--- src/rtl/accum_seq_ctrl.sv ---
// Integrate-and-dump sequencer for an external registered accumulator:
// clears it, streams len samples into it, waits out its latency and presents the sum.
module accum_seq_ctrl #(
  parameter int DW      = 13,
  parameter int SW      = 20,
  parameter int CNT_W   = 8,
  parameter int MAX_LEN = 128,
  parameter int ACC_LAT = 1
) (
  input  logic             clk,
  input  logic             rst,
  input  logic             start,
  input  logic [CNT_W-1:0] len,
  input  logic             abort,
  input  logic             s_valid,
  output logic             s_ready,
  input  logic [DW-1:0]    s_data,
  output logic [DW-1:0]    acc_a,
  output logic             acc_ce,
  output logic             acc_sclr,
  input  logic [SW-1:0]    acc_y,
  output logic             m_valid,
  input  logic             m_ready,
  output logic [SW-1:0]    m_data,
  output logic             busy,
  output logic             err
);

  localparam int LW = $clog2(ACC_LAT + 2);
  localparam logic [CNT_W-1:0] MAX_L = CNT_W'(MAX_LEN);

  typedef enum logic [2:0] {IDLE, CLEAR, ACCUM, DRAIN, DONE} state_t;

  state_t           state, state_nx;
  logic [CNT_W-1:0] count, eff_len;
  logic [LW-1:0]    lat_cnt;
  logic             lat_done;

  assign lat_done = (lat_cnt == LW'(ACC_LAT));
  assign busy     = (state != IDLE);

  always_comb begin
    state_nx = state;
    s_ready  = 1'b0;
    acc_ce   = 1'b0;
    acc_sclr = 1'b0;
    m_valid  = 1'b0;
    err      = 1'b0;
    case (state)
      IDLE: if (start) begin
        if (len == '0) err = 1'b1;
        else           state_nx = CLEAR;
      end
      CLEAR: begin
        acc_sclr = 1'b1;
        acc_ce   = 1'b1;
        state_nx = ACCUM;
      end
      ACCUM: begin
        s_ready = 1'b1;
        acc_ce  = s_valid;
        if (s_valid && count == eff_len - CNT_W'(1)) state_nx = DRAIN;
      end
      DRAIN: if (lat_done) state_nx = DONE;
      DONE: begin
        m_valid = 1'b1;
        if (m_ready) state_nx = IDLE;
      end
      default: state_nx = IDLE;
    endcase
    // Abort wins over accept and handshake; the clear also flushes any partial sum.
    if (abort && state != IDLE) begin
      state_nx = IDLE;
      s_ready  = 1'b0;
      acc_ce   = 1'b1;
      acc_sclr = 1'b1;
      m_valid  = 1'b0;
    end
    acc_a = (acc_ce && !acc_sclr) ? s_data : '0;
  end

  always_ff @(posedge clk or negedge rst) begin
    if (!rst) begin
      state   <= IDLE;
      count   <= '0;
      eff_len <= '0;
      lat_cnt <= '0;
      m_data  <= '0;
    end else begin
      state <= state_nx;
      if (state == IDLE && start && len != '0)
        eff_len <= (len > MAX_L) ? MAX_L : len;
      if (state == CLEAR)             count <= '0;
      else if (acc_ce && !acc_sclr)   count <= count + CNT_W'(1);
      // lat_cnt counts DRAIN cycles; capture happens ACC_LAT+1 edges after the last accept.
      if (state != DRAIN)             lat_cnt <= '0;
      else if (!lat_done)             lat_cnt <= lat_cnt + LW'(1);
      if (state == DRAIN && lat_done && !abort)
        m_data <= acc_y;
    end
  end

endmodule
--- config.mk ---
export PLATFORM = asap7
export DESIGN_NAME = accum_seq_ctrl
export DESIGN_NICKNAME = d
export VERILOG_FILES = /design/src/rtl/accum_seq_ctrl.sv
export SDC_FILE = /design/constraint.sdc
export NUM_CORES = 1
export LEC_CHECK = 0
export BUFFER_PORTS_ARGS = -buffer_cell BUFx2_ASAP7_75t_R
export CORE_MARGIN = 1
export CORE_UTILIZATION = 45
export CORNER = TC
export DETAILED_ROUTE_END_ITERATION = 12
export PLACE_DENSITY = 0.76
export RECOVER_POWER = 25
export SLEW_MARGIN = 25
export SYNTH_ARGS = -nofsm -noshare
export SYNTH_HDL_FRONTEND = slang
export SYNTH_SLANG_ARGS = --single-unit
--- constraint.sdc ---
# times in ps, capacitances in fF
create_clock -name clk -period 290 [get_ports clk]
set_input_delay 43.5 -clock clk [delete_from_list [all_inputs] [get_ports clk]]
set_output_delay 43.5 -clock clk [all_outputs]
set_load 1 [all_outputs]
--- asap7_excerpts/config.mk ---
# Some lines of asap7/config.mk
# A value set with ?= is a default, which the design's own settings replace.
export DONT_USE_CELLS          = *x1p*_ASAP7* *xp*_ASAP7*
export DONT_USE_CELLS          += SDF* ICG*
export PLACE_DENSITY ?= 0.60
export MIN_ROUTING_LAYER       ?= M2
export MIN_CLK_ROUTING_LAYER   ?= M4
export MAX_ROUTING_LAYER       ?= M7
--- asap7_excerpts/tech.lef ---
# Some lines of asap7/lef/asap7_tech_1x_201209.lef
LAYER M1
  TYPE ROUTING ;
  DIRECTION VERTICAL ;
  PITCH 0.036 ;
  WIDTH 0.018 ;
END M1
LAYER M2
  TYPE ROUTING ;
  DIRECTION HORIZONTAL ;
  WIDTH 0.018 ;
  PITCH 0.045 0.036 ;
END M2
LAYER M3
  TYPE ROUTING ;
  DIRECTION VERTICAL ;
  PITCH 0.036 ;
  WIDTH 0.018 ;
END M3
LAYER M4
  TYPE ROUTING ;
  DIRECTION HORIZONTAL ;
  PITCH 0.048 ;
  WIDTH 0.024 ;
END M4
LAYER M5
  TYPE ROUTING ;
  DIRECTION VERTICAL ;
  PITCH 0.048 ;
  WIDTH 0.024 ;
END M5
LAYER M6
  TYPE ROUTING ;
  DIRECTION HORIZONTAL ;
  PITCH 0.064 ;
  WIDTH 0.032 ;
END M6
LAYER M7
  TYPE ROUTING ;
  DIRECTION VERTICAL ;
  PITCH 0.064 ;
  WIDTH 0.032 ;
  TYPE ROUTING ;
  DIRECTION VERTICAL ;
END M7
# Some lines of asap7/lef/asap7sc7p5t_28_R_1x_220121a.lef
SITE asap7sc7p5t
  CLASS CORE ;
  SIZE 0.054 BY 0.270 ;
END asap7sc7p5t
--- asap7_excerpts/setRC.tcl ---
# Some lines of asap7/setRC.tcl
# Resistance in kohm and capacitance in fF, per um of wire. Final timing uses extracted values instead.
set_layer_rc -layer M2 -resistance 4.62311E-02 -capacitance 1.84542E-01
set_layer_rc -layer M3 -resistance 3.63251E-02 -capacitance 1.53955E-01
set_layer_rc -layer M4 -resistance 2.03083E-02 -capacitance 1.89434E-01
set_layer_rc -layer M5 -resistance 1.93005E-02 -capacitance 1.71593E-01
set_layer_rc -layer M6 -resistance 1.18619E-02 -capacitance 1.76146E-01
set_layer_rc -layer M7 -resistance 1.25311E-02 -capacitance 1.47030E-01
set_wire_rc -signal -resistance 3.23151E-02 -capacitance 1.73323E-01
set_wire_rc -clock -resistance 5.13971E-02 -capacitance 1.44549E-01
--- asap7_excerpts/cells.lib ---
/* Excerpt of the cell library that the flow read, with its values unchanged. Cells: for some kinds
   of gate, the type with the most instances after synthesis of run 1. It also covers part of the
   worst setup path after layout of run 1. Some of that path's arcs have their delay table, with
   only the index points near the path's slews and loads. Further tables are examples, with their
   first few index points only. All files have the units and conditions of the first. Other cells,
   attributes and tables are omitted. */
/* asap7/lib/NLDM/asap7sc7p5t_AO_RVT_TT_nldm_211120.lib.gz */
library (asap7sc7p5t_AO_RVT_TT_nldm_211120) {
  delay_model : table_lookup;
  capacitive_load_unit (1,ff);
  leakage_power_unit : "1pW";
  time_unit : "1ps";
  voltage_unit : "1V";
  nom_temperature : 25;
  nom_voltage : 0.7;
  operating_conditions (PVT_0P7V_25C) {
    process : 1;
    temperature : 25;
    voltage : 0.7;
  }
  cell (AO21x1_ASAP7_75t_R) {
    area : 0.08748;
    leakage_power () {
      value : 121.333;
    }
    pin (Y) {
      direction : output;
      function : "(A1 * A2) + (B)";
    }
    pin (A1) {
      direction : input;
      capacitance : 0.556025;
    }
    pin (A2) {
      direction : input;
      capacitance : 0.57002;
    }
    pin (B) {
      direction : input;
      capacitance : 0.570737;
    }
  }
}
/* asap7/lib/NLDM/asap7sc7p5t_INVBUF_RVT_TT_nldm_220122.lib.gz */
library (asap7sc7p5t_INVBUF_RVT_TT_nldm_211120) {
  lu_table_template (delay_template_7x7_x1) {
    variable_1 : input_net_transition;
    variable_2 : total_output_net_capacitance;
  }
  cell (BUFx3_ASAP7_75t_R) {
    area : 0.08748;
    pin (Y) {
      direction : output;
      function : "A";
      timing () {
        related_pin : "A";
        timing_sense : positive_unate;
        timing_type : combinational;
        cell_rise (delay_template_7x7_x1) {
          index_1 ("10, 20");
          index_2 ("1.44, 2.88");
          values ( \
            "17.108, 19.5031", \
            "20.3993, 22.7706" \
          );
        }
        cell_fall (delay_template_7x7_x1) {
          index_1 ("20, 40");
          index_2 ("5.76, 11.52");
          values ( \
            "27.9728, 34.4761", \
            "34.4179, 41.1153" \
          );
        }
      }
    }
    pin (A) {
      direction : input;
      capacitance : 0.62959;
    }
  }
  cell (INVx1_ASAP7_75t_R) {
    area : 0.04374;
    leakage_power () {
      value : 51.1588;
    }
    pin (Y) {
      direction : output;
      function : "!A";
    }
    pin (A) {
      direction : input;
      capacitance : 0.619928;
    }
  }
  cell (INVx4_ASAP7_75t_R) {
    area : 0.08748;
    pin (Y) {
      direction : output;
      function : "!A";
      timing () {
        related_pin : "A";
        timing_sense : negative_unate;
        timing_type : combinational;
        cell_rise (delay_template_7x7_x1) {
          index_1 ("10, 20, 40");
          index_2 ("2.88, 5.76, 11.52");
          values ( \
            "8.37148, 11.3026, 17.0486", \
            "11.1416, 14.9496, 20.9625", \
            "14.9641, 20.2065, 28.0286" \
          );
        }
      }
    }
    pin (A) {
      direction : input;
      capacitance : 2.33645;
    }
  }
}
/* asap7/lib/NLDM/asap7sc7p5t_SEQ_RVT_TT_nldm_220123.lib */
library (asap7sc7p5t_SEQ_RVT_TT_nldm_220123) {
  lu_table_template (delay_template_7x7) {
    variable_1 : input_net_transition;
    variable_2 : total_output_net_capacitance;
  }
  power_lut_template (passive_power_template_7x1) {
    variable_1 : input_transition_time;
  }
  cell (DFFASRHQNx1_ASAP7_75t_R) {
    area : 0.37908;
    leakage_power () {
      value : 288.555;
    }
    pin (QN) {
      direction : output;
      function : "IQN";
      timing () {
        related_pin : "CLK";
        timing_sense : non_unate;
        timing_type : rising_edge;
        cell_fall (delay_template_7x7) {
          index_1 ("10, 20, 40, 80");
          index_2 ("0.72, 1.44, 2.88");
          values ( \
            "54.0278, 59.8579, 68.9454", \
            "57.3852, 63.2169, 72.3062", \
            "63.0432, 68.8819, 77.9739", \
            "71.2421, 77.1001, 86.1947" \
          );
        }
      }
    }
    pin (CLK) {
      direction : input;
      capacitance : 0.462899;
      internal_power () {
        when : "(!D * !RESETN * !SETN * !QN)";
        rise_power (passive_power_template_7x1) {
          index_1 ("5, 10");
          values ( \
            "0.267014, 0.264108" \
          );
        }
      }
    }
    pin (D) {
      direction : input;
      capacitance : 0.561679;
    }
    pin (RESETN) {
      direction : input;
      capacitance : 0.73979;
    }
    pin (SETN) {
      direction : input;
      capacitance : 1.07945;
    }
    ff (IQN,IQNN) {
      clear : "!SETN";
      clocked_on : "CLK";
      next_state : "!D";
      preset : "!RESETN";
    }
  }
}
/* asap7/lib/NLDM/asap7sc7p5t_SIMPLE_RVT_TT_nldm_211120.lib.gz */
library (asap7sc7p5t_SIMPLE_RVT_TT_nldm_211120) {
  lu_table_template (delay_template_7x7_x1) {
    variable_1 : input_net_transition;
    variable_2 : total_output_net_capacitance;
  }
  power_lut_template (power_template_7x7_x1) {
    variable_1 : input_transition_time;
    variable_2 : total_output_net_capacitance;
  }
  cell (AND3x1_ASAP7_75t_R) {
    area : 0.08748;
    leakage_power () {
      value : 100.76;
    }
    pin (Y) {
      direction : output;
      function : "(A * B * C)";
      timing () {
        related_pin : "B";
        timing_sense : positive_unate;
        timing_type : combinational;
        cell_rise (delay_template_7x7_x1) {
          index_1 ("20, 40");
          index_2 ("0.72, 1.44");
          values ( \
            "26.3619, 30.0796", \
            "30.2558, 34.1009" \
          );
        }
      }
      internal_power () {
        related_pin : "C";
        rise_power (power_template_7x7_x1) {
          index_1 ("5, 10");
          index_2 ("0.72, 1.44, 2.88");
          values ( \
            "0.0961498, 0.100344, 0.104852", \
            "0.092988, 0.09699, 0.101525" \
          );
        }
      }
    }
    pin (A) {
      direction : input;
      capacitance : 0.589755;
    }
    pin (B) {
      direction : input;
      capacitance : 0.553015;
    }
    pin (C) {
      direction : input;
      capacitance : 0.55229;
    }
  }
  cell (AND3x4_ASAP7_75t_R) {
    area : 0.20412;
    pin (Y) {
      direction : output;
      function : "(A * B * C)";
      timing () {
        related_pin : "B";
        timing_sense : positive_unate;
        timing_type : combinational;
        cell_rise (delay_template_7x7_x1) {
          index_1 ("10, 20");
          index_2 ("2.88, 5.76, 11.52");
          values ( \
            "28.5552, 32.7843, 39.8008", \
            "31.0746, 35.2876, 42.3055" \
          );
        }
      }
    }
    pin (A) {
      direction : input;
      capacitance : 0.994911;
    }
    pin (B) {
      direction : input;
      capacitance : 0.952843;
    }
    pin (C) {
      direction : input;
      capacitance : 0.984791;
    }
  }
  cell (NOR2x1_ASAP7_75t_R) {
    area : 0.08748;
    leakage_power () {
      value : 82.0628;
    }
    pin (Y) {
      direction : output;
      function : "(!A * !B)";
    }
    pin (A) {
      direction : input;
      capacitance : 1.00136;
    }
    pin (B) {
      direction : input;
      capacitance : 1.01718;
    }
  }
}
After elaboration in Yosys (flattened, before gate mapping)
Index checks and enable logic that the tools add are counted.

$add $sub $neg: 3. Magnitude comparators: 1. Mux-type cells: 24. Divide/modulo/power cells: 0. Bitwise logic cells: 0. Reductions and logical operators: 15. Equality and inequality tests: 13. Multipliers: 0. Shift operators: 0.

Operator list (number): 2-to-1 mux 8 bit (3); 2-to-1 mux 3 bit (6); != test 3 bit (second input constant) (5); case mux 3 bit (5 select lines) (1); 2-to-1 mux 13 bit (1); 2-to-1 mux 1 bit (10); adder 8 x 1 -> 8 bit (second input constant) (1); == test 8 bit (1); greater-than comparator 8 bit (second input constant) (1); zero test 8 bit (1); nonzero test 8 bit (1); subtractor 8 x 1 -> 8 bit (second input constant) (1); logical AND 1 bit (7); == test 3 x 2 -> 1 bit (second input constant) (2); AND reduction 5 bit (1); 2-to-1 mux 2 bit (2); == test 3 x 1 -> 1 bit (second input constant) (1); == test 3 bit (second input constant) (1); zero test 3 bit (1); != test 3 x 2 -> 1 bit (second input constant) (1); nonzero test 3 bit (1); adder 2 x 1 -> 2 bit (second input constant) (1); == test 2 x 1 -> 1 bit (second input constant) (1); zero test 1 bit (2); other kinds (3) (3).

Output and inout bits: 39. Bits in read-only memories: 0. Bits in writable memories: 0. Memories kept: 0. Register bits: 41. Latch bits: 0. Logic and storage cells: 61. Input bits: 47.

Logic depth before layout (Yosys ltp)
Gate-level depths: netlist of run 1.

Depth in word-level cells: 7. Depth in mapped cells: 7.

Worst setup path before layout of run 1
OpenSTA, ideal clock, no wires.

Path type: reg2reg. Start: register state[2]. End: register count[7]. Clock period less this slack: 278.8 ps. Buffers on the path: 0. Data required time: 271.2 ps. Setup slack: 11.2 ps. Arrival time: 260.0 ps. Setup time: 18.8 ps. Stages on the path, launching flop included: 6. Cell sequence: DFFASRHQNx1 -> INVx1 -> OR5x1 -> OR5x1 -> XOR2x2 -> AND2x2.

Word-level cells in the longest chain between the ends: 6. Elaborated cells on any way between the ends: 12. Those cells by class: 2 x eq/ne; 5 x mux; 5 x reduce/logical.

Ends and longest elaborated chain: start: declaration (line 34) `state_t state, state_nx;`; start signal: assignment (line 90) `state <= state_nx;`; == test 3 x 1 -> 1 bit / nonzero test 3 bit (equally long branches) (line 49, 93, 72); 2-to-1 mux 1 bit / logical AND 1 bit (equally long branches) (line 49, 72); 2-to-1 mux 1 bit (line 72) `if (abort && state != IDLE) begin`; zero test 1 bit (line 94) `else if (acc_ce && !acc_sclr) count <= count + CNT_W'(1);`; logical AND 1 bit (line 94); nonzero test 2 bit (no source line); end signal: assignment (line 94); end: declaration (line 35) `logic [CNT_W-1:0] count, eff_len;`.

Several ways; a longest one is shown, not always the timed one. A chain may end at the register's enable or synchronous reset.

Worst setup path after layout of run 1
Start: register state[1]. End: output port acc_a[9].

Word-level cells in the longest chain between the ends: 6. Elaborated cells on any way between the ends: 11. Those cells by class: 2 x eq/ne; 5 x mux; 4 x reduce/logical.

Ends and longest elaborated chain: == test 3 x 1 -> 1 bit / nonzero test 3 bit (equally long branches) (line 49, 72); 2-to-1 mux 1 bit / logical AND 1 bit (equally long branches) (line 49, 72); 2-to-1 mux 1 bit (line 72); zero test 1 bit (line 79) `acc_a = (acc_ce && !acc_sclr) ? s_data : '0;`; logical AND 1 bit (*) (line 79); 2-to-1 mux 13 bit (*) (line 79); end: declaration (line 18) `output logic [DW-1:0] acc_a,`.

Mark *: on every way between the ends. The rest lies on a longest branch, timed or not.

Cells and area after synthesis of run 1, for the excerpt's cell types
Cells by type: DFFASRHQNx1 (number 41, area of all instances 15.542 um2); INVx1 (number 40, area of all instances 1.750 um2); AND3x1 (number 32, area of all instances 2.799 um2); AO21x1 (number 30, area of all instances 2.624 um2); NOR2x1 (number 22, area of all instances 1.925 um2); BUFx3 (number 2, area of all instances 0.175 um2); types not in the excerpt (25) (number 72, area of all instances 8.179 um2); total (number 239, area of all instances 32.995 um2).

Worst setup path after layout of run 1, arc by arc
Loads are pin plus wire capacitance. Wire resistance can move a delay away from a plain table lookup.

Path type: reg2out. Launch clock arrival: 54.2 ps.

Arcs: DFFASRHQNx1 (timing arc CLK->QN, edge in and out rise->fall, wire delay to the input 0.0 ps, slew at the input 38.7 ps, output load 1.44 fF, arc delay 68.5 ps); BUFx3 (timing arc A->Y, edge in and out fall->fall, wire delay to the input 0.1 ps, slew at the input 27.7 ps, output load 6.07 fF, arc delay 30.4 ps); INVx4 (timing arc A->Y, edge in and out fall->rise, wire delay to the input 1.0 ps, slew at the input 19.5 ps, output load 3.97 fF, arc delay 12.3 ps); AND3x4 (timing arc B->Y, edge in and out rise->rise, wire delay to the input 0.3 ps, slew at the input 14.4 ps, output load 5.76 fF, arc delay 33.6 ps); AND3x1 (timing arc B->Y, edge in and out rise->rise, wire delay to the input 0.7 ps, slew at the input 21.3 ps, output load 0.81 fF, arc delay 27.1 ps); BUFx3 (timing arc A->Y, edge in and out rise->rise, wire delay to the input 0.1 ps, slew at the input 14.0 ps, output load 1.24 fF, arc delay 18.1 ps).

Arrival time: 246.3 ps. Data required time: 246.5 ps. Setup slack: 0.2 ps.

==> results of run 1 <==
worst paths after layout:
check                      startpoint          to  slack, ps
max reg2reg                  state[1]    count[7]          9
min in group asynchronous         rst   m_data[6]         14
min reg2reg                lat_cnt[0]  lat_cnt[1]         70
min                          acc_y[0]   m_data[0]          4
max                          state[1]    acc_a[9]        0.2
max in group asynchronous         rst   m_data[0]        234
metal layers:
metal / part of all wire, % / vias to the layer above / wire length [um] / track usage (%)
M7: 0 / - / 0 / 0
M6: 0 / 0 / 0 / 0
M5: 4.7 / 0 / 34 / 3.42
M4: 11 / 49 / 83 / 2.74
M3: 46 / 175 / 332 / 14.2
M2: 38 / 1426 / 277 / 18.9
M1: - / 1074 / - / -
worst register-to-register path, stage by stage (launching register included):
cell         delay (ps)
DFFASRHQNx1          68
BUFx3                24
OR5x1                60
OR5x1                57
XOR2x2               37
AND2x2               19
cells in the final DEF (no fill, tap or decap), drive strengths merged:
master	count
OAI21	3
INV	42
OR3	4
OR2	4
AND3	33
AOI21	1
AND2	5
AO21	31
AO211	1
NAND3	1
XOR2	3
BUF	127
NOR2	22
TIEHI	41
XNOR2	9
DFFASRHQN	41
AO32	1
AO22	1
NAND2	5
AOI211	1
AND4	4
AND5	3
OA211	6
OR5	4
AOI22	1
OR4	4
cell families (layout without fill, tap and decap cells):
kind of cell,count (synthesis),after routing,synth area share (%)
AND/OR/NAND/NOR,88,89,24.7
other,1,41,0.133
XOR/XNOR,12,12,5.83
flip-flops,41,41,47.1
AO/OA/AOI/OAI,46,46,14.2
buffers and inverters,51,169,8.00
synth_stat cells, drive strengths merged:
cell,instances,area share (%)
DFFASRHQN,41,47
INV,41,5.5
AND3,32,8.5
AO21,31,8.3
NOR2,22,5.8
BUF,10,2.5
XNOR2,9,4.4
OA211,6,2.1
AND2,5,1.3
NAND2,5,1.5
AND4,4,1.2
OR2,4,1.1
OR3,4,1.1
OR4,4,1.2
OR5,4,1.4
AND5,3,1.1
OAI21,3,1.1
XOR2,3,1.5
AO211,1,0.71
AO22,1,0.40
AO32,1,0.35
AOI211,1,0.53
AOI21,1,0.35
AOI22,1,0.44
NAND3,1,0.49
TIEHI,1,0.13
stage by stage:
stage / std cells / instance area [um2] / worst slack, ps / total power [mW]
after floorplan: 279 / 34.7 / 11.2 / 0.545
after global placement: 428 / 43.0 / 23.7 / 0.637
after detailed placement: 428 / 43.0 / 21.0 / 0.643
after CTS: 439 / 44.7 / -0.452 / 0.742
after global routing: 460 / 46.3 / -8.21 / 0.777
final: 460 / 46.3 / 0.185 / 0.749
final cells by class:
class / count / share of cell area (%)
Inverter: 41 / 4.00
Clock buffer: 6 / 1.23
Sequential cell: 41 / 33.6
Tie cell: 41 / 3.87
Timing Repair Buffer: 121 / 20.3
Multi-Input combinational cell: 147 / 33.0
Tap cell: 62 / 3.90
Clock inverter: 1 / 0.157
registers in the layout (all words and copies together) (netlist names):
name	flops
m_data	20
count	8
state	3
lat_cnt	2
eff_len	8
where the power goes:
group | internal, mW | switching, mW
Sequential | 0.233 | 0.0466
Combinational | 0.215 | 0.167
Clock | 0.0335 | 0.0539
Total | 0.481 | 0.268
timing repair:
| item | in CTS | in global routing |
|---|---|---|
| pin swaps | 3 | 1 |
| cloned | 1 | 0 |
| hold buffers | 0 | 19 |
| setup buffers | 3 | 2 |
| gates resized for setup | 19 | 6 |
| endpoints found under the hold margin | 0 | 19 |
| setup endpoints to repair | 15 | 14 |
==> metrics.log, run 1 <==
INFO  metric run_status = completed
INFO  metric power.density_cell_area = between 15,000 and 20,000 mW/mm2
INFO  metric area_growth_syn_to_layout = 40.3%
INFO  metric timing.clock.skew = 5.14 ps
INFO  metric synth_area_per_cell = 0.138 um2
INFO  metric initialDrtViolationCount = 67
INFO  metric ioPinCount = 86
INFO  metric htree_num_levels = 2
INFO  metric ctsRootBufferMaster = BUFx2
INFO  metric rsz0062_at_grt = true
INFO  metric detail_route.first_pass.iterations = 2
INFO  metric yosys_warnings = 1
INFO  metric layout_min_cycle_time = just under 300 ps
INFO  metric route.detailed.vias_per_inst = 5.92
INFO  metric worstSetupPathType = reg2out
INFO  metric min_path_cells = 2
INFO  metric synth-seq-cells = 41
INFO  metric min-delay-path-class = in2reg
INFO  metric cp_top_family = flip-flops
INFO  metric global_route.usage.total = under 10%
INFO  metric clk_path_buf_depth = 2
INFO  metric grt_first_pass_wirelength = 1.15 mm
INFO  metric worstMarginPinSlew = between 150 and 200 ps
INFO  metric syn-cell-area = 33.0 um2
INFO  metric path_depth = 5
INFO  metric fp.dieArea = about 110 um2
INFO  metric maxSlewHeadroom = a little over two fifths
INFO  metric hpwlAfterDp = ~550 um
INFO  metric critical_path.n_buffers_inverters = 3
INFO  metric mapped_cells = approximately 240
INFO  metric clk_latency = about 54 ps
INFO  metric synth-seq-area-share = 47.1%
INFO  metric number_of_design_rule_violations_left_after_detail_routing = 0
INFO  metric most_frequent_cell_on_the_critical_path = BUFx3
INFO  metric dieHeight = 10.6 um
INFO  metric yosysUniqueCellTypes = 31
INFO  metric finalNetCount = around 450
INFO  metric finalWeightedCongestion = 0.539
INFO  metric cap_violations = 0
INFO  metric start_kind = flop
INFO  metric chipWidth = about 11 um
INFO  metric core = around 71 um2
INFO  metric floorplan.initialDensity = a little under half
INFO  metric grt_remaining_overflow = 0
INFO  metric largest_stage_delay_on_the_critical_path = about 68 ps
INFO  metric portBuffers = between 80 and 90
INFO  metric cts_tree = built
INFO  metric worst_setup_hold_path_clk_slew = between 30 and 40 ps
INFO  metric max_freq = between 3000 and 4000 MHz
INFO  metric antenna_cells = 0
INFO  metric timing.critical_path.to_type = primary output
INFO  metric hold-worst-slack = 4.30 ps
INFO  metric vdd_ir_drop_max = approximately 0.0043 V
INFO  metric drive_gt1_share = 41.2%
INFO  metric via_count_of_the_first_global_routing_pass = 2,463
INFO  metric num_vias = about 2,700
INFO  metric route.final.wire_length = ~730 um
INFO  metric nFillCells = approximately 400
INFO  metric timing.critical_path.cells = BUFx3 -> INVx4 -> AND3x4 -> AND3x1 -> BUFx3
INFO  metric grt_max_degree = 42
INFO  metric placementRows = 31
INFO  metric total_of_endpoints_with_negative_setup_slack_in_the_final_report = 0
INFO  metric critPathArrivalTime = roughly 250 ps
INFO  metric post_drt_wl_per_cell = about 1.6 um
INFO  metric cts_sinks = 41
INFO  metric critical_path.slowest_cell = DFFASRHQNx1
INFO  metric area.sequential = ~16 um2
INFO  metric final.period_utilization = between 90% and 100%
INFO  metric count_of_final_hold_check_violations = 0
INFO  metric fin_setup_tns = 0 ps
INFO  metric power.static_leakage = about 38 nW
INFO  metric antenna_viol_nets_final = 0
INFO  metric post-route-util = 64.8%
INFO  metric cp_data_required_time = between 200 and 250 ps
INFO  metric cts_made_buffers = 5
INFO  metric multi_input_logic_area = roughly 15 um2
INFO  metric slew_violations = 0
INFO  metric worst_reg_to_reg_cells = 5
INFO  metric critical_path.max_fanout = 8
Power figures use the tool's default switching activity.
==> run 2: changes to the inputs <==
Settings changed: REMOVE_ABC_BUFFERS set to 1.
==> run 2 against run 1 <==
  * The run now ends with negative setup slack unresolved
  * Via count shrank 1.2%
  * Sequential power is essentially flat
  * Die area is the same
  * Setup slack lost 9.1 ps
  * Largest power group unchanged
  * Non-clock buffer count shrank 4
  * Final area shrank 0.57%
  * Sequential share of layout area grew 0.19 points
  * Hold slack lost 0.49 ps
  * Flip-flop and latch count is the same
  * Global-route usage shrank 0.26 points
  * Power grew 1.5%
  * Core utilization shrank 0.37 points
==> metrics.log, run 2 (synthesis gave the netlist of run 1 again) <==
INFO  metric run_status = finished, violations left
INFO  metric violations = negative setup slack
INFO  metric maxUsedRoutingLayer = M5
INFO  metric layout_min_cycle_time = about 300 ps
INFO  metric dieHeight = 10.6 um
INFO  metric vdd_ir_drop_max = 0.00407 V
INFO  metric ff2ff_setup_slack = 13 ps
INFO  metric worstMarginPinSlew = between 150 and 200 ps
INFO  metric timing.critical_path.cells = BUFx3 -> AND2x4 -> AND3x4 -> BUFx6f -> AND3x1 -> BUFx3
INFO  metric worst_setup_hold_path_clk_slew = roughly 38 ps
INFO  metric start_kind = flop
INFO  metric initialDrtViolationCount = 53
INFO  metric hold-worst-slack = about 3.8 ps
INFO  metric final_cell_mix = 88 x BUFx2, 41 x DFFASRHQNx1, 41 x TIEHIx1
INFO  metric maxSlewHeadroom = a little over two fifths
INFO  metric combinationalPowerShare = between 50% and 60%
INFO  metric floorplan.initialDensity = roughly 46%
INFO  metric cp_data_required_time = about 250 ps
INFO  metric grt_max_degree = between 40 and 50
INFO  metric num_vias = approximately 2,700
INFO  metric cp_top_family = simple AND/OR/NAND/NOR gates
INFO  metric clock_network_fraction_of_design_power = between 10% and 20%
INFO  metric m4_wirelength = 90 um
INFO  metric worstSetupEndpoint = acc_a[6]
INFO  metric timing.final.ws_setup = -8.93 ps
INFO  metric post_drt_wl_per_cell = about 1.5 um
INFO  metric chipWidth = about 11 um
INFO  metric final.period_utilization = 103%
INFO  metric critPathArrivalTime = around 260 ps
INFO  metric cts_made_buffers = 5
INFO  metric m3_wirelength = roughly 320 um
INFO  metric core = ~71 um2
INFO  metric route.detailed.vias_per_inst = 5.92
INFO  metric reg2reg_to = count[7]
INFO  metric cap_violations = 0
INFO  metric worstSetupStartpoint = state[2]
INFO  metric finalNetCount = 440
INFO  metric route.final.wire_length = slightly below 700 um
INFO  metric cts_sinks = 41
INFO  metric global_route.usage.total = approximately 7.7%
INFO  metric area.sequential = 15.5 um2
INFO  metric p_sw = between 0.2 and 0.3 mW
INFO  metric ctsRootBufferMaster = BUFx2
INFO  metric most_frequent_cell_on_the_critical_path = BUFx3
INFO  metric largest_stage_delay_on_the_critical_path = between 60 and 70 ps
INFO  metric portBuffers = 85
INFO  metric htree_num_levels = 2
INFO  metric placementRows = 31
INFO  metric worst_reg_to_reg_cells = 5
INFO  metric min-delay-path-class = in2reg
INFO  metric number_of_design_rule_violations_left_after_detail_routing = 0
INFO  metric power_switching_share = 35.1%
INFO  metric drt-m2-wl = approximately 250 um
INFO  metric count_of_final_hold_check_violations = 0
INFO  metric power.static_leakage = ~38 nW
INFO  metric grt_first_pass_wirelength = 1.13 mm
INFO  metric critical_path.n_buffers_inverters = 3
INFO  metric area_growth_syn_to_layout = 39.5%
INFO  metric clk_path_buf_depth = 2
INFO  metric hpwlAfterDp = between 500 and 600 um
INFO  metric timing.clock.skew = about 4.6 ps
INFO  metric multi_input_logic_area = ~15 um2
INFO  metric detail_route.first_pass.iterations = 4
INFO  metric nFillCells = 380
INFO  metric largest_register_ff_count = 20
INFO  metric power.density_cell_area = 16,500 mW/mm2
INFO  metric timing.critical_path.to_type = primary output
INFO  metric critical_path.max_fanout = 6
INFO  metric slew_violations = 0
INFO  metric internal-power = 0.494 mW
INFO  metric cts_tree = built
INFO  metric antenna_cells = 0
INFO  metric worstSetupPathType = reg2out
INFO  metric finalWeightedCongestion = 0.499
INFO  metric layout_commonest_cell = BUFx2
INFO  metric largestRegisters = m_data (20), count (8), eff_len (8)
INFO  metric timing.rr.start = state[2]
INFO  metric via_count_of_the_first_global_routing_pass = about 2,500
INFO  metric placed_cells_incl_taps = 428
INFO  metric max_freq = about 3300 MHz
INFO  metric grt_remaining_overflow = 0
INFO  metric path_depth = 6
INFO  metric drive_gt1_share = between 40% and 50%
INFO  metric fp.dieArea = around 110 um2
INFO  metric critical_path.slowest_cell = DFFASRHQNx1
INFO  metric antenna_viol_nets_final = 0
INFO  metric seqPwrFrac = between 30% and 40%
INFO  metric max_flop_register = m_data
INFO  metric clk_latency = approximately 53 ps
INFO  metric ioPinCount = 86
INFO  metric fin_cells = between 400 and 500
INFO  metric total_of_endpoints_with_negative_setup_slack_in_the_final_report = 15
INFO  metric rsz0062_at_grt = true
-- run 2: layout make-up --
type | instances | area share (%)
Multi-Input combinational cell | 146 | 32.7
Inverter | 41 | 3.99
Clock inverter | 1 | 0.158
Timing Repair Buffer | 117 | 20.3
Tap cell | 62 | 3.93
Tie cell | 41 | 3.89
Sequential cell | 41 | 33.8
Clock buffer | 6 | 1.23
-- run 2: power groups by stage --
stage                     Sequential, mW  Combinational (mW)  Clock (mW)
final                              0.278               0.395      0.0872
after global routing               0.282               0.415      0.0933
after CTS                          0.279               0.389      0.0888
after detailed placement           0.284               0.358           0
after global placement             0.283               0.354           0
after floorplan                    0.288               0.248           0
-- run 2: worst min-delay path by stage --
stage               from          to  slack [ps]  cells after the start
2_1_floorplan        rst    count[0]          22                      0
3_3_place_gp   acc_y[13]  m_data[13]          68                      2
3_5_place_dp   acc_y[13]  m_data[13]          68                      2
4_1_cts        acc_y[13]  m_data[13]         0.9                      2
5_1_grt         acc_y[8]   m_data[8]        0.05                      2
6_report        acc_y[1]   m_data[1]           4                      2
-- run 2: layer usage --
layer | global-route usage (%) | up-vias
M1 | - | 1062
M2 | 16.2 | 1423
M3 | 15.1 | 171
M4 | 3.80 | 36
M5 | 2.70 | 0
M6 | 0 | 0
M7 | 0 | -
-- run 2: repair_timing --
action                     CTS  global route
setup buffers                8             0
hold buffers                 0            11
hold endpoints to repair     0            11
setup endpoints to repair   15            16
resized for setup           25             4
pin swaps                    7             2
cloned                       1             0
-- run 2: worst register-to-register path, stage delays in order (launching register included) --
cell,delay (ps)
DFFASRHQNx1,66
INVx1,18
OR5x1,66
OR5x1,58
XOR2x2,38
AND2x2,19
-- run 2: stage by stage --
stage	cell area, um2	worst slack [ps]	total power [mW]	TNS (ps)	util [%]
6_report	46.0	-8.93	0.761	-103	64.5
3_5_place_dp	43.0	19.0	0.643	0	60.2
3_3_place_gp	43.0	23.6	0.637	0	60.2
4_1_cts	45.2	-8.28	0.756	-95.3	63.2
2_1_floorplan	33.9	-60.7	0.535	-994	-
5_1_grt	46.0	-18.1	0.791	-243	64.5
==> run 3: changes to the inputs <==
Settings changed: CORE_UTILIZATION 45 to 32, PLACE_DENSITY 0.76 to not set.
==> run 3 against run 2 <==
  * The run now ends clean
  * Final area rose by 0.41%
  * Core utilization decreased by 19 points
  * Final cell count up 3.1%
  * Count of clock-buffer cells in the layout stayed put
  * Critical path depth down 1
  * Power down 2.5%
  * Clock skew is 0.59 ps higher
  * Combinational power fell by 5%
  * Global-route usage decreased by 2.0 points
  * Register-to-register slack worse by 9 ps
  * Sequential share of layout area decreased by 0.14 points
  * Routed wire length rose by 1.3%
  * Critical endpoint is now count[7]
  * Largest power group unchanged
==> metrics.log, run 3 (synthesis gave the netlist of run 1 again) <==
INFO  metric portBuffers = 85
INFO  metric placementRows = 37
INFO  metric critPathArrivalTime = 326 ps
INFO  metric worstSetupStartpoint = state[1]
INFO  metric area_growth_syn_to_layout = 40.1%
INFO  metric final.period_utilization = between 90% and 100%
INFO  metric antenna_viol_nets_final = 0
INFO  metric final_cell_mix = 107 x BUFx2, 41 x DFFASRHQNx1, 41 x TIEHIx1
INFO  metric holdCritStartpoint = acc_y[18]
INFO  metric hpwlAfterDp = 545 um
INFO  metric vdd_ir_drop_max = around 0.0045 V
INFO  metric ctsRootBufferMaster = BUFx2
INFO  metric grt_max_degree = between 40 and 50
INFO  metric chipWidth = around 12 um
INFO  metric worst_reg_to_reg_cells = 5
INFO  metric start_kind = flop
INFO  metric cp_data_required_time = 330 ps
INFO  metric clk_latency = approximately 55 ps
INFO  metric layout_commonest_cell = BUFx2
INFO  metric cap_violations = 0
INFO  metric min-delay-path-class = in2reg
INFO  metric total_power = approximately 0.74 mW
INFO  metric timing.rr.start = state[1]
INFO  metric drive_gt1_share = between 40 and 50%
INFO  metric largest_stage_delay_on_the_critical_path = just under 70 ps
INFO  metric max_freq = between 3000 and 4000 MHz
INFO  metric post_dp_cell_area = 43.4 um2
INFO  metric critical_path.max_fanout = 7
INFO  metric finalNetCount = ~440
INFO  metric timing.hold.worst_endpoint = m_data[18]
INFO  metric grt_remaining_overflow = 0
INFO  metric largest_register_ff_count = 20
INFO  metric post-route-util = a little under half
INFO  metric number_of_design_rule_violations_left_after_detail_routing = 0
INFO  metric reg2reg_to = count[7]
INFO  metric ioPinCount = 86
INFO  metric htree_num_levels = 2
INFO  metric timing.clock.skew = between 5 and 6 ps
INFO  metric core = 101 um2
INFO  metric grt_first_pass_wirelength = roughly 1.1 mm
INFO  metric ff2ff_setup_slack = ~4 ps
INFO  metric cts_made_buffers = 5
INFO  metric num_vias = 2,690
INFO  metric route.final.wire_length = between 700 and 800 um
INFO  metric antenna_cells = 0
INFO  metric via_count_of_the_first_global_routing_pass = around 2,500
INFO  metric worst_setup_hold_path_clk_slew = ~37 ps
INFO  metric cts_tree = built
INFO  metric clk_path_buf_depth = 2
INFO  metric slew_violations = 0
INFO  metric max_flop_register = m_data
INFO  metric initialDrtViolationCount = 70
INFO  metric cts_sinks = between 40 and 50
INFO  metric maxSlewHeadroom = 43.3%
INFO  metric post_drt_wl_per_cell = between 1 and 1.5 um
INFO  metric route.detailed.vias_per_inst = 5.74
INFO  metric timing.critical_path.to_type = flop
INFO  metric global_route.usage.total = between 5 and 6%
INFO  metric power.static_leakage = roughly 37 nW
INFO  metric fin_area = approximately 46 um2
INFO  metric rsz0062_at_grt = true
INFO  metric detail_route.first_pass.iterations = 3
INFO  metric floorplan.initialDensity = between 30% and 40%
INFO  metric dieHeight = ~12 um
INFO  metric worstSetupPathType = reg2reg
INFO  metric layout_min_cycle_time = ~290 ps
INFO  metric largestRegisters = m_data (20), count (8), eff_len (8)
INFO  metric most_frequent_cell_on_the_critical_path = OR5x1
INFO  metric worstMarginPinSlew = 182 ps
INFO  metric fp.dieArea = 148 um2
INFO  metric run_status = completed
INFO  metric min_path_cells = 2
INFO  metric timing.critical_path.cells = BUFx3 -> OR5x1 -> OR5x1 -> XOR2x2 -> AND2x2
INFO  metric count_of_final_hold_check_violations = 0
INFO  metric finalWeightedCongestion = 0.516
INFO  metric power.density_cell_area = ~16,000 mW/mm2
INFO  metric total_of_endpoints_with_negative_setup_slack_in_the_final_report = 0
INFO  metric critical_path.slowest_cell = DFFASRHQNx1
-- run 3: critical path: cells and delay by family (launching register included) --
kind                      cells  cell delay (ps)
xor gates and xnor gates      1               36
buffers and inverters         1               28
DFF                           1               68
and+or+nand+nor               3              138
-- run 3: area by class of cell --
| class | instances | area, um2 |
|---|---|---|
| timing repair buffer | 118 | 9.01 |
| fill | 532 | 54.6 |
| clock inverter | 1 | 0.0729 |
| inverter | 41 | 1.81 |
| tap | 74 | 2.16 |
| tie | 41 | 1.79 |
| clock buffer | 6 | 0.569 |
| sequential | 41 | 15.5 |
| multi-input combinational | 147 | 15.3 |
-- run 3: layer usage --
metal / routed length (um) / vias up / global-route usage [%]
M3: 317 / 154 / 10.2
M6: 0 / 0 / 0
M2: 295 / 1422 / 13.5
M4: 60 / 46 / 2.04
M5: 28 / 0 / 2.17
M7: 0 / - / 0
M1: - / 1068 / -
-- run 3: power breakdown --
group,switching [mW],leakage (nW),internal [mW]
registers,0.0454,7.22,0.233
logic,0.164,28.7,0.212
clock network,0.0541,0.725,0.0335
-- run 3: repair_timing --
action                                 in CTS  in global routing
gates resized for setup                     6                  5
hold buffers                                0                 18
pin swaps                                   0                  1
endpoints found under the hold margin       0                 18
gates cloned                                0                  1
setup buffers                               2                  2
setup endpoints to repair                  15                 15
-- run 3: through the flow --
stage / hold slack, ps / setup TNS, ps / worst slack, ps / std cells
2_1_floorplan: 22.3 / -994 / -60.7 / 269
3_3_place_gp: 68.3 / 0 / 24.2 / 440
3_5_place_dp: 68.6 / 0 / 21.1 / 440
4_1_cts: 0.210 / 0 / 1.78 / 449
5_1_grt: 1.17 / -10.2 / -1.77 / 469
6_report: 3.68 / 0 / 4.10 / 469
-- run 3: worst max-delay path by stage --
stage               endpoint  slack (ps)  cells past startpoint
finish              count[7]           4                      5
global route        acc_a[9]          -2                      4
CTS                 acc_a[7]           2                      4
detailed placement  count[7]          21                      5
global placement    count[7]          24                      4
floorplan           state[2]         -61                      3
